## src/rtl/timer_bus_pkg.sv

```systemverilog
// Shared register offsets and CTRL bit positions for the memory-mapped timer.
package timer_bus_pkg;

  localparam logic [3:0] TMR_CTRL   = 4'h0;
  localparam logic [3:0] TMR_LOAD   = 4'h4;
  localparam logic [3:0] TMR_COUNT  = 4'h8;
  localparam logic [3:0] TMR_STATUS = 4'hC;

  localparam int TMR_EN_BIT   = 0;
  localparam int TMR_AUTO_BIT = 1;
  localparam int TMR_IE_BIT   = 2;
  localparam int TMR_CTRL_W   = 3;

endpackage

```

## src/rtl/timer_prescaler.sv

```systemverilog
// Clock divider producing a one-cycle tick every PRESCALE clk while enabled.
// Only built when TIMER_BUS_PRESCALER_EN is defined.
`ifdef TIMER_BUS_PRESCALER_EN
module timer_prescaler #(
  parameter int PRESCALE = 25
) (
  input  logic clk,
  input  logic rst,
  input  logic en,
  input  logic restart,
  output logic tick
);

  localparam int CNT_W = (PRESCALE > 1) ? $clog2(PRESCALE) : 1;
  localparam logic [CNT_W-1:0] LAST = CNT_W'(PRESCALE - 1);

  logic [CNT_W-1:0] cnt_q;
  logic [CNT_W-1:0] cnt_d;

  assign tick = en & (cnt_q == LAST);

  always_comb begin
    cnt_d = cnt_q + CNT_W'(1);
    // Disabled or restarted parks at 0 so the first tick is a full period away.
    if (!en || restart || tick) cnt_d = '0;
  end

  always_ff @(posedge clk or posedge rst) begin
    if (rst) cnt_q <= '0;
    else     cnt_q <= cnt_d;
  end

endmodule
`endif

```

## src/rtl/timer_bus.sv

```systemverilog
// 32-bit down-counting bus timer with sticky expiry flag and level irq.
// Define TIMER_BUS_PRESCALER_EN to tick every PRESCALE clk; otherwise it ticks every clk.
module timer_bus
  import timer_bus_pkg::*;
#(
  parameter int PRESCALE = 25
) (
  input  logic        clk,
  input  logic        rst,
  input  logic        ce,
  input  logic        we,
  input  logic [3:0]  addr,
  input  logic [31:0] din,
  output logic [31:0] dout,
  output logic        irq
);

  logic [TMR_CTRL_W-1:0] ctrl_q, ctrl_d;
  logic [31:0]           load_q, load_d;
  logic [31:0]           count_q, count_d;
  logic [31:0]           dout_q, dout_d;
  logic                  exp_q, exp_d;

  logic [3:0] reg_off;
  logic       addr_unused;
  logic       wr_en, rd_en;
  logic       ctrl_wr, load_wr, count_wr, status_wr;
  logic       tick, tick_take, expire;

  assign reg_off     = {addr[3:2], 2'b00};
  assign addr_unused = ^addr[1:0];
  assign wr_en       = ce & we;
  assign rd_en       = ce & ~we;
  assign ctrl_wr     = wr_en & (reg_off == TMR_CTRL);
  assign load_wr     = wr_en & (reg_off == TMR_LOAD);
  assign count_wr    = wr_en & (reg_off == TMR_COUNT);
  assign status_wr   = wr_en & (reg_off == TMR_STATUS);

`ifdef TIMER_BUS_PRESCALER_EN
  timer_prescaler #(
    .PRESCALE (PRESCALE)
  ) u_prescaler (
    .clk     (clk),
    .rst     (rst),
    .en      (ctrl_q[TMR_EN_BIT]),
    .restart (ctrl_wr & din[TMR_EN_BIT]),
    .tick    (tick)
  );
`else
  logic prescale_unused;
  assign prescale_unused = ^PRESCALE;
  assign tick = ctrl_q[TMR_EN_BIT];
`endif

  // A COUNT write, or a CTRL write that disables the timer, swallows a coincident tick.
  assign tick_take = tick & ~count_wr & ~(ctrl_wr & ~din[TMR_EN_BIT]);
  assign expire    = tick_take & (count_q == 32'd0);

  always_comb begin
    ctrl_d  = ctrl_q;
    load_d  = load_q;
    count_d = count_q;
    exp_d   = exp_q;
    dout_d  = dout_q;

    if (tick_take) begin
      if (!expire)                    count_d = count_q - 32'd1;
      else if (ctrl_q[TMR_AUTO_BIT])  count_d = load_q;
      else                            ctrl_d[TMR_EN_BIT] = 1'b0;
    end

    if (ctrl_wr)  ctrl_d  = din[TMR_CTRL_W-1:0];
    if (load_wr)  load_d  = din;
    if (count_wr) count_d = din;

    // Expiry is applied after the W1C so a same-cycle set is never lost.
    if (status_wr && din[0]) exp_d = 1'b0;
    if (expire)              exp_d = 1'b1;

    if (rd_en) begin
      case (reg_off)
        TMR_CTRL:  dout_d = {29'd0, ctrl_q};
        TMR_LOAD:  dout_d = load_q;
        TMR_COUNT: dout_d = count_q;
        default:   dout_d = {31'd0, exp_q};
      endcase
    end
  end

  always_ff @(posedge clk or posedge rst) begin
    if (rst) begin
      ctrl_q  <= '0;
      load_q  <= '0;
      count_q <= '0;
      exp_q   <= 1'b0;
      dout_q  <= '0;
    end else begin
      ctrl_q  <= ctrl_d;
      load_q  <= load_d;
      count_q <= count_d;
      exp_q   <= exp_d;
      dout_q  <= dout_d;
    end
  end

  assign dout = dout_q;
  assign irq  = exp_q & ctrl_q[TMR_IE_BIT];

endmodule
```

## config.mk

```make
export PLATFORM = ihp-sg13g2
export DESIGN_NAME = timer_bus
export DESIGN_NICKNAME = d
export VERILOG_FILES = /design/src/rtl/timer_bus_pkg.sv /design/src/rtl/timer_prescaler.sv /design/src/rtl/timer_bus.sv
export SDC_FILE = /design/constraint.sdc
export NUM_CORES = 1
export LEC_CHECK = 0
export BUFFER_PORTS_ARGS = -buffer_cell sg13g2_buf_2
export CAP_MARGIN = 40
export CORE_MARGIN = 24
export CORE_UTILIZATION = 50
export CTS_CLUSTER_DIAMETER = 120
export DETAILED_ROUTE_END_ITERATION = 16
export HOLD_SLACK_MARGIN = 0.06
export PLACE_DENSITY = 0.82
export SLEW_MARGIN = 30
export SYNTH_ARGS = -nofsm -noshare
export SYNTH_HDL_FRONTEND = slang
export SYNTH_SLANG_ARGS = --single-unit
```

## constraint.sdc

```tcl
create_clock -name clk -period 7 [get_ports clk]
set_clock_uncertainty 0.15 [all_clocks]
set_input_delay 1.4 -clock clk [delete_from_list [all_inputs] [get_ports clk]]
set_output_delay 1.4 -clock clk [all_outputs]
set_load 0.02 [all_outputs]
```

Word level (Yosys, flattened, before mapping):

Index checks and enable logic that the tools add are counted.

* flip-flop bits (word level): 100
* bits of input ports: 40
* word-level logic and storage cells: 47

* add/subtract/negate cells: 1
* eq/ne operators: 5
* multiplexer cells: 11
* bitwise logic cells: 15
* reductions and logical operators: 9

Operators with widths (count)
* 32-bit 2-to-1 mux: 4
* 32-bit case mux with 3 select lines: 1
* 32-bit logical NOT: 1
* 32-bit by 1-bit subtractor with 32-bit output (second input constant): 1
* 1-bit AND: 11
* 2-bit nonzero test: 4
* 1-bit 2-to-1 mux: 6
* 2-bit == test (second input constant): 2
* 4-bit logical NOT: 1
* 1-bit NOT: 4
* 3-bit != test (second input constant): 1
* 3-bit AND reduction: 1
* 2-bit by 1-bit == test with 1-bit output (second input constant): 1
* 2-bit by 1-bit != test with 1-bit output (second input constant): 1
* 2-bit AND reduction: 1
* 1-bit logical AND: 1

Depth between registers and ports, before layout:

Gate-level depths: netlist (run 1).

* depth after elaboration: 9
* mapped depth: 11
* depth with buffers taken out: 6

Least setup slack after synthesis (run 1):

No wires, ideal clock.

* path kind: in2reg
* start: input port addr[3]
* end: register count_q[8]
* arrival: 2.507 ns
* data required time: 6.711 ns
* path slack: 4.204 ns
* stages: 10
* path buffers: 4
* cell sequence: buf_1 -> nor2b_1 -> buf_1 -> and2_1 -> buf_4 -> nor2_1 -> a21o_2 -> buf_8 -> or3_2 -> a221oi_1

* word-level cells in the longest chain between the ends: 9
* elaborated cells between the ends (all ways): 16

RTL lines
* start, declared: line timer_bus.sv:12 `input logic [3:0] addr,`
* 2-bit == test / 4-bit logical NOT (equally long branches): line timer_bus.sv:36, timer_bus.sv:34
* 1-bit AND, on equally long branches: line timer_bus.sv:36, timer_bus.sv:34
* 1-bit NOT / 1-bit AND (equally long branches): line timer_bus.sv:56 `assign tick_take = tick & ~count_wr & ~(ctrl_wr & ~din[TMR_EN_BIT]);`
* 1-bit AND / 1-bit NOT (equally long branches): line timer_bus.sv:56
* 1-bit AND: line timer_bus.sv:56
* 1-bit AND: line timer_bus.sv:57 `assign expire = tick_take & (count_q == 32'd0);`
* 32-bit 2-to-1 mux: line timer_bus.sv:67 `if (!expire) count_d = count_q - 32'd1;`
* 32-bit 2-to-1 mux: line timer_bus.sv:66 `if (tick_take) begin`
* 32-bit 2-to-1 mux: line timer_bus.sv:74 `if (count_wr) count_d = din;`
* end signal, assigned: line timer_bus.sv:100 `count_q <= count_d;`
* end, declared: line timer_bus.sv:20 `logic [31:0] count_q, count_d;`

Parallel ways exist; a longest one is shown, timed or not. The select of a mux whose other input is x is not followed.
A chain may end at the register's enable or synchronous reset.

Worst setup path after layout (run 1):

Same ends and word-level chain as after synthesis.

==> run_results.csv, run 1 <==
group,metric,value,unit
sta,fmax,311,MHz
pwr,power_leakage,566,nW
die,ios,73,
drt,vias,4703,
sta,fin_hold_ws,0.133,ns
clock_tree,root_buffer,"buf_8",
logic_synthesis,ys.warnings.count,1,
critical_path,crit_family,"simple AND/OR/NAND/NOR gates",
pwr,powerDensity,166,nW/µm²
placed_design,portBuffers,70,
clock_tree,post-cts-setup-buffer-count,0,
global_route,grt.overflow.total,0,
critical_path,cp_data_arrival_time,3.22,ns
die,n_tap_cell,0,
drt,initialDrtViolationCount,349,
clock_tree,clock_sinks,100,
logic_synthesis,syn-instance-count,565,
run,maxCapViolCount,0,
drt,drc,0,
sta,setup_viol,0,
sta,finalHoldViolations,0,
logic_synthesis,avgSynthCellArea,17.2,µm²
critical_path,crit_slowest_cell,"nor2b_1",
global_route,grt_usage,7.57,%
die,fp.dieW,187,µm
die,fp.coreArea,18900,µm²
layout,drive_gt1_share,14.3,%
clock_tree,cts_tree,"built",
logic_synthesis,synth-main-ff-cell,"dfrbpq_1",
logic_synthesis,syn-num-nets,605,
sta,drv_fanout,1,
critical_path,crit_path_start_kind,"input pin",
critical_path,cpMostUsedCell,"buf_1",
pwr,irDropWorstVdd,4890,µV
critical_path,r2r_end,"count_q[7]",
critical_path,r2r_cells,9,
logic_synthesis,synth_seq_cells,100,
clock_tree,insertion_delay,0.30,ns
layout,mostFrequentLayoutCell,"dfrbpq_1",
critical_path,slowest_delay,0.31,ns
layout,area_delta_synth_final,14.1,%
sta,worst_pin_slew,0.517,ns
layout,utilization,58.4,%
outcome,violations,"max-fanout violations",
global_route,grt_start_max_net_pins,17,
sta,slew_headroom,79.4,%
clock_tree,htree_levels,4,
critical_path,r2r_start,"count_q[0]",
critical_path,crit_chain,"buf_2 > nor2b_1 > and2_1 > buf_1 > nor2_1 > a21o_2 > buf_1 > buf_1 > or3_2 > a221oi_1",
drt,routedWlPerCell,29.5,µm
logic_synthesis,yosys.cell_types.count,35,
layout,diodes,0,
sta,drv_slew,0,
die,dieArea,35100,µm²
drt,drt-pass1-iter-count,4,
drt,drt-total-wl,19.9,mm
critical_path,path_class,"in2reg",
die,initial_utilization,51.2,%
clock_tree,clk_path_buf_depth,2,
critical_path,cp.required,7.00,ns
logic_synthesis,synth_seq_area_share,50.5,%
critical_path,reg2reg_setup_slack,4.51,ns
global_route,grt_pass1_vias,4650,
die,die_h,187,µm
layout,mostFrequentLayoutCells,"100 x dfrbpq_1, 86 x o21ai_1, 70 x buf_2",
worst_hold_path,hold_path_class,"reg2reg",
clock_tree,path_clk_slew,0.03,ns
logic_synthesis,syn_area,9700,µm²
sta,finalCritPeriodShare,45.9,%
sta,rsz0062_at_grt,"false",
placed_design,gp_congestion,0.488,
drt,ant_nets,0,
global_route,grt_pass1_wl,31.5,mm
worst_hold_path,whs_path_depth,2,
global_route,antenna_found_initial,0,
worst_hold_path,hp-start,"dout[10]",
worst_hold_path,worstHoldEndpoint,"dout[10]",
outcome,status,"finished, violations left",
drt,vias_per_cell,6.96,
clock_tree,cts_buffers,17,
clock_tree,holdBufCountCts,0,
sta,finalCriticalPeriod,3.22,ns
layout,num-nets-final,706,
critical_path,crit_fanout,8,
sta,setup_tns,0,ns
placed_design,dp_hpwl,15.6,mm
critical_path,critPathBufInv,4,
die,num_rows,36,
critical_path,cp-end-kind,"flop",
clock_tree,cts.repair.resized,0,
[how the worst max path moves through the flow]
stage	slack, ns	cells after the start	from	endpoint
after CTS	3.86	10	addr[3]	count_q[8]
after global routing	3.70	11	addr[3]	count_q[7]
after floorplan	3.52	1	rst	count_q[0]
final	3.78	10	addr[3]	count_q[8]
after detailed placement	3.55	10	addr[3]	count_q[8]
after global placement	3.60	10	addr[3]	count_q[8]
[where the power goes]
part	switching [mW]	internal (mW)	total, mW
logic	0.161	0.118	0.279
clock network	0.171	0.347	0.519
registers	0.0836	0.956	1.04
[cells in the mapped netlist (all sizes together) (4+ instances only)]
master | n | share of area [%]
a22oi | 50 | 5.6
or2 | 6 | 0.56
nand3b | 8 | 1.0
nand2b | 7 | 0.65
xnor2 | 5 | 0.75
a221oi | 4 | 0.60
nor2 | 38 | 2.9
nand4 | 6 | 0.67
dfrbpq | 100 | 51
o21ai | 86 | 8.0
nor4 | 16 | 2.0
nor3 | 11 | 1.0
or4 | 5 | 0.75
buf | 49 | 5.4
nor2b | 5 | 0.47
nand2 | 51 | 3.9
a21o | 11 | 1.5
inv | 18 | 1.0
mux2 | 40 | 7.5
and2 | 8 | 0.75
nand3 | 6 | 0.56
a21oi | 30 | 2.9
[area by class of cell]
cell class              instances  area, µm²
inverters                      18       98.0
clock buffers                  17        749
clock inverters                12       65.3
flip-flops and latches        100       4900
fillers                       977       7870
multi-input cells             398       4180
repair buffers                131       1080
[metrics by stage]
stage	worst slack, ns	instances	area, µm²	power (mW)
2_1_floorplan	3.52	565	9700	1.23
3_3_place_gp	3.60	647	10300	1.30
3_5_place_dp	3.55	647	10300	1.32
4_1_cts	3.86	676	11100	1.84
5_1_grt	3.70	676	11100	1.91
6_report	3.78	676	11100	1.84
[sequential cells by signal, indices dropped and copies added, names as in the netlist]
register,cells
exp_q,1
dout,32
load_q,32
count_q,32
ctrl_q,3
[worst reg2reg max path: cells and delay by family, from the launching register on]
| family | cells | stage delay (ns) |
|---|---|---|
| AND/OR/NAND/NOR | 3 | 1.06 |
| buffers and inverters | 3 | 0.55 |
| AO/OA/AOI/OAI | 3 | 0.37 |
| flip-flops | 1 | 0.22 |
[layer usage]
metal	track usage [%]	routed length [µm]
Metal3	11.9	8700
Metal4	0.125	868
Metal2	19.1	10300
Metal5	0	6
[cell families after synthesis]
kind of cell	after synthesis	share of synthesized area (%)
simple gates	171	15.9
mux	41	7.88
flops	100	50.5
buf+inv	67	6.40
xor+xnor	5	0.748
compound gates	181	18.6
No activity file was read; power rests on OpenSTA's default activity.
==> run 2: changes to the inputs <==
==> constraint.sdc (replaced) <==
create_clock -name clk -period 3.3 [get_ports clk]
set_clock_uncertainty 0.15 [all_clocks]
set_input_delay 0.66 -clock clk [delete_from_list [all_inputs] [get_ports clk]]
set_output_delay 0.66 -clock clk [all_outputs]
set_load 0.02 [all_outputs]
==> run 2 against run 1 <==
The flow still finishes with violations (max-fanout violations). Critical path depth is 2 lower. Design area is 0.13% higher. Non-clock buffer count is 2 higher. Critical endpoint is now count_q[22].
==> run_results.csv, run 2 (synthesis gave the netlist of run 1 again) <==
group,metric,value,unit
die,initial_utilization,51.2,%
die,fp.coreArea,18900,µm²
clock_tree,cts_buffers,17,
clock_tree,cts_tree,"built",
global_route,grt.overflow.total,0,
layout,drive_gt1_share,14.3,%
drt,vias_per_cell,7.18,
sta,slew_headroom,82.5,%
sta,fmax,386,MHz
pwr,comb_power_share,15.4,%
critical_path,cp.required,3.32,ns
critical_path,crit_path_start_kind,"flop",
drt,vias,4866,
sta,drv_slew,0,
critical_path,path_class,"reg2reg",
critical_path,cp_data_arrival_time,2.61,ns
pwr,switching_power,0.905,mW
clock_tree,root_buffer,"buf_8",
clock_tree,cts.repair.resized,0,
drt,routedWlPerCell,30.9,µm
sta,worst_pin_slew,0.438,ns
placed_design,dp_hpwl,16.2,mm
die,ios,73,
pwr,irDropWorstVdd,2780,µV
drt,drt-total-wl,21.0,mm
pwr,p_int,3.02,mW
sta,setup_tns,0,ns
die,dieArea,35100,µm²
clock_tree,htree_levels,4,
pwr,powerDensity,354,nW/µm²
pwr,swShare,23.1,%
layout,mostFrequentLayoutCells,"100 x dfrbpq_1, 86 x o21ai_1, 70 x buf_2",
global_route,antenna_found_initial,0,
clock_tree,clk_path_buf_depth,2,
layout,num-nets-final,708,
die,num_rows,36,
layout,diodes,0,
sta,finalCritPeriodShare,78.4,%
outcome,violations,"max-fanout violations",
layout,mostFrequentLayoutCell,"dfrbpq_1",
layout,area_delta_synth_final,14.3,%
critical_path,cp-end-kind,"flop",
pwr,power.clock.fraction,28.2,%
sta,drv_fanout,1,
die,fp.dieW,187,µm
pwr,seqPwrFrac,56.3,%
clock_tree,clock_sinks,100,
layout,final_cell_area,11100,µm²
drt,initialDrtViolationCount,323,
global_route,grt_usage,8.01,%
global_route,grt_pass1_vias,4850,
sta,finalHoldViolations,0,
global_route,grt_start_max_net_pins,17,
die,n_tap_cell,0,
clock_tree,insertion_delay,0.30,ns
drt,ant_nets,0,
placed_design,portBuffers,70,
run,maxCapViolCount,0,
global_route,grt_pass1_wl,33.0,mm
clock_tree,holdBufCountCts,0,
placed_design,gp_congestion,0.491,
clock_tree,post-cts-setup-buffer-count,0,
sta,rsz0062_at_grt,"false",
critical_path,crit_fanout,8,
die,die_h,187,µm
sta,setup_viol,0,
drt,drt-pass1-iter-count,5,
placed_design,dpl-instance-area,10300,µm²
drt,drc,0,
worst_hold_path,hold_path_class,"reg2reg",
outcome,status,"finished, violations left",
sta,finalCriticalPeriod,2.59,ns
pwr,power_leakage,559,nW
clock_tree,path_clk_slew,0.03,ns
run 2: layout make-up:
class	count	area, µm²
fillers	1002	7860
flip-flops and latches	100	4900
multi-input cells	398	4180
repair buffers	133	1090
clock buffers	17	749
inverters	18	98.0
clock inverters	12	65.3
run 2: per-stage QoR:
stage	instances	power (mW)	util, %	setup WS, ns	hold slack [ns]
2_1_floorplan	565	2.61	-	0.560	0.130
3_3_place_gp	649	2.77	54.2	0.899	0.120
3_5_place_dp	649	2.81	54.2	0.830	0.126
4_1_cts	678	3.93	58.5	0.775	0.134
5_1_grt	678	4.07	58.5	0.567	0.147
6_report	678	3.92	58.5	0.711	0.131
run 2: per-layer routing:
layer | global-route usage [%] | vias to the layer above | routed length [µm]
Metal2 | 20.4 | 2260 | 10400
Metal3 | 12.1 | 259 | 8950
Metal4 | 0.524 | 10 | 1510
Metal1 | - | 2337 | -
Metal5 | 0 | - | 58
run 2: power groups by stage:
stage / Combinational, mW / Sequential, mW / Clock (mW)
floorplan: 0.410 / 2.20 / 0
global placement: 0.567 / 2.20 / 0
CTS: 0.604 / 2.21 / 1.12
global route: 0.668 / 2.24 / 1.16
finish: 0.605 / 2.21 / 1.11
detailed placement: 0.593 / 2.22 / 0
run 2: critical path: stages (launching register included):
cell	delay, ns
dfrbpq_1	0.21
nor4_1	0.36
nand4_1	0.40
nor4_2	0.46
buf_1	0.26
a21oi_1	0.24
buf_1	0.20
nand4_1	0.08
nand3b_1	0.10
run 2: worst paths after layout:
path                             from     endpoint  slack (ns)  depth (start not counted)
setup / recovery           count_q[8]  count_q[22]        0.71                          8
hold / removal               dout[18]     dout[18]        0.13                          2
setup reg to reg           count_q[8]  count_q[22]        0.71                          8
hold reg to reg              dout[18]     dout[18]        0.13                          2
max in group asynchronous         rst   load_q[20]        1.72                          5
min in group asynchronous         rst      dout[0]        0.61                          2
==> run 3: changes to the inputs <==
--- a/config.mk
+++ b/config.mk
@@ -5,6 +5,7 @@
 export SDC_FILE = /design/constraint.sdc
 export NUM_CORES = 1
 export LEC_CHECK = 0
+export ABC_AREA = 1
 export BUFFER_PORTS_ARGS = -buffer_cell sg13g2_buf_2
 export CAP_MARGIN = 40
 export CORE_MARGIN = 24
==> constraint.sdc (replaced) <==
create_clock -name clk -period 2.6 [get_ports clk]
set_clock_uncertainty 0.15 [all_clocks]
set_input_delay 0.52 -clock clk [delete_from_list [all_inputs] [get_ports clk]]
set_output_delay 0.52 -clock clk [all_outputs]
set_load 0.02 [all_outputs]
==> run 3 against run 2 <==
The run still ends with max-fanout violations unresolved. Register-to-register slack got worse by 0.40 ns. Maximum frequency is 13% higher. Clock power up 26%.
==> run_results.csv, run 3 <==
group,metric,value,unit
sta,setup_viol,0,
layout,nFillCells,978,
logic_synthesis,syn-instance-count,634,
global_route,grt_start_max_net_pins,17,
drt,wl_metal3,8.86,mm
layout,drive_gt1_share,16.2,%
die,fp.coreArea,18900,µm²
pwr,comb_power_share,18.2,%
sta,rsz0062_at_grt,"false",
global_route,grt.overflow.total,0,
placed_design,dp_hpwl,15.8,mm
clock_tree,path_clk_slew,0.03,ns
outcome,status,"finished, violations left",
clock_tree,htree_levels,4,
drt,routedWlPerCell,26.4,µm
logic_synthesis,yosys.cell_types.count,29,
drt,drc,0,
placed_design,portBuffers,70,
global_route,antenna_found_initial,0,
pwr,irDropWorstVdd,8620,µV
sta,slew_headroom,86.9,%
sta,worst_pin_slew,0.329,ns
logic_synthesis,ys.warnings.count,1,
drt,drt-total-wl,20.5,mm
pwr,switching_power,1.27,mW
die,fp.dieW,187,µm
logic_synthesis,yosysTopAreaCell,"dfrbpq_1",
sta,fmax,438,MHz
clock_tree,cts_tree,"built",
die,ios,73,
logic_synthesis,syn-num-nets,674,
critical_path,slowest_delay,0.25,ns
die,num_rows,36,
drt,vias,5002,
critical_path,cp-end-kind,"flop",
critical_path,cp.required,2.63,ns
critical_path,crit_path_start_kind,"flop",
layout,area_delta_synth_final,16.7,%
sta,drv_fanout,1,
critical_path,crit_chain,"nor2_2 > nand4_1 > nor3_2 > nand4_1 > nor3_2 > nand4_1 > nor3_2 > buf_1 > buf_1 > nand2_1 > nand2_1 > nand2_1 > nand2_2 > nand2_1",
placed_design,gp_congestion,0.475,
sta,finalCritPeriodShare,87.9,%
layout,mostFrequentLayoutCells,"186 x nand2_1, 100 x dfrbpq_1, 77 x buf_2",
outcome,violations,"max-fanout violations",
logic_synthesis,synth_top_area_share,50.6,%
critical_path,crit_slowest_cell,"dfrbpq_1",
layout,utilization,59.7,%
clock_tree,insertion_delay,0.30,ns
drt,wl_metal4,1.11,mm
run,maxCapViolCount,0,
clock_tree,root_buffer,"buf_8",
layout,diodes,0,
drt,ant_nets,0,
pwr,swShare,24.2,%
die,die_h,187,µm
critical_path,path_class,"reg2reg",
pwr,power_leakage,552,nW
worst_hold_path,hold_path_class,"reg2reg",
layout,num-nets-final,808,
logic_synthesis,avgSynthCellArea,15.3,µm²
critical_path,cpMostUsedCell,"nand2_1",
logic_synthesis,synth-main-ff-cell,"dfrbpq_1",
sta,drv_slew,0,
clock_tree,cts.repair.resized,0,
drt,drt-pass1-iter-count,5,
logic_synthesis,synth_most_common_cell,"nand2_1",
logic_synthesis,synth_seq_cells,100,
global_route,grt_pass1_vias,4960,
sta,finalCriticalPeriod,2.28,ns
global_route,grt_pass1_wl,32.6,mm
layout,mostFrequentLayoutCell,"nand2_1",
clock_tree,holdBufCountCts,0,
pwr,seqPwrFrac,55.0,%
die,dieArea,35000,µm²
sta,setup_tns,0,ns
clock_tree,clk_path_buf_depth,2,
logic_synthesis,synth.area.top_cells,"dfrbpq_1 51%, nand2_1 14%, o21ai_1 6.6%",
drt,wl_metal2,10.6,mm
logic_synthesis,yosys-top-cells-count,"186 x nand2_1, 100 x dfrbpq_1, 71 x o21ai_1, 50 x inv_1, 43 x a22oi_1",
drt,initialDrtViolationCount,490,
drt,vias_per_cell,6.43,
critical_path,cp_data_arrival_time,2.31,ns
pwr,p_int,3.97,mW
die,n_tap_cell,0,
sta,finalHoldViolations,0,
pwr,power.clock.fraction,26.7,%
global_route,grt_usage,7.85,%
logic_synthesis,synth_seq_area_share,50.6,%
die,initial_utilization,51.2,%
logic_synthesis,syn_area,9690,µm²
critical_path,crit_fanout,8,
clock_tree,clock_sinks,100,
pwr,powerDensity,463,nW/µm²
clock_tree,cts_buffers,17,
clock_tree,post-cts-setup-buffer-count,0,
## run 3: cell types whose count changed in the layout (fill, tap and decap cells not counted), sizes merged, moves of 11 or more
cell   change
a21o      -11
buf       +17
inv       +33
mux2      -22
nand2    +140
nor4      -14
o21ai     -15
## run 3: power groups by stage
stage | clock (mW) | combinational, mW | sequential (mW)
after floorplan | 0 | 0.696 | 2.87
after global placement | 0 | 0.903 | 2.87
after detailed placement | 0 | 0.944 | 2.89
after CTS | 1.41 | 0.955 | 2.88
after global routing | 1.47 | 1.06 | 2.92
final | 1.40 | 0.955 | 2.88
## run 3: worst max-delay path, delay by kind of cell (launching register included)
family	cells	cell delay [ns]
flip-flops	1	0.25
buffers and inverters	2	0.30
AND/OR/NAND/NOR	12	1.47
## run 3: cell families (layout without fill, tap and decap cells)
logic type                Yosys count  in the layout  share of synthesized area [%]
buffers and inverters              86            230                           7.57
muxes                              18             18                           3.37
AOI/OAI and AO/OA                 156            156                           16.1
xor gates and xnor gates            2              2                          0.300
DFF                               100            100                           50.6
and+or+nand+nor                   272            272                           22.1
## run 3: cell type report
cell class                      instances  area (µm²)  share of cell area, %
Sequential cell                       100        4900                   43.3
Multi-Input combinational cell        448        4060                   35.9
Timing Repair Buffer                  150        1260                   11.1
Clock buffer                           17         749                   6.62
Inverter                               51         283                   2.50
Clock inverter                         12        65.3                  0.577
## run 3: path summary, 6_finish.rpt
kind | cells after the start | end | start | slack, ns
max reg2reg | 14 | count_q[27] | count_q[0] | 0.32
min in group asynchronous | 2 | load_q[20] | rst | 0.46
min | 2 | dout[28] | dout[28] | 0.14
min reg2reg | 2 | dout[28] | dout[28] | 0.14
max in group asynchronous | 5 | load_q[1] | rst | 1.22
max | 14 | count_q[27] | count_q[0] | 0.32
## run 3: stage by stage
step           power (mW)  std cells  setup WS, ns  hold WS, ns  instance area [µm²]
2_1_floorplan        3.57        634      0.000437        0.134                 9690
3_3_place_gp         3.77        749         0.405        0.128                10500
3_5_place_dp         3.83        749         0.353        0.131                10500
4_1_cts              5.25        778         0.338        0.141                11300
5_1_grt              5.46        778        0.0525        0.154                11300
6_report             5.24        778         0.315        0.137                11300
## run 3: metal layers
layer | global-route usage [%] | part of all wire [%] | up-vias
Metal1 | - | - | 2475
Metal2 | 20.3 | 51 | 2315
Metal3 | 11.9 | 43 | 206
Metal4 | 0.0997 | 5.4 | 6
Metal5 | 0 | 0.078 | -
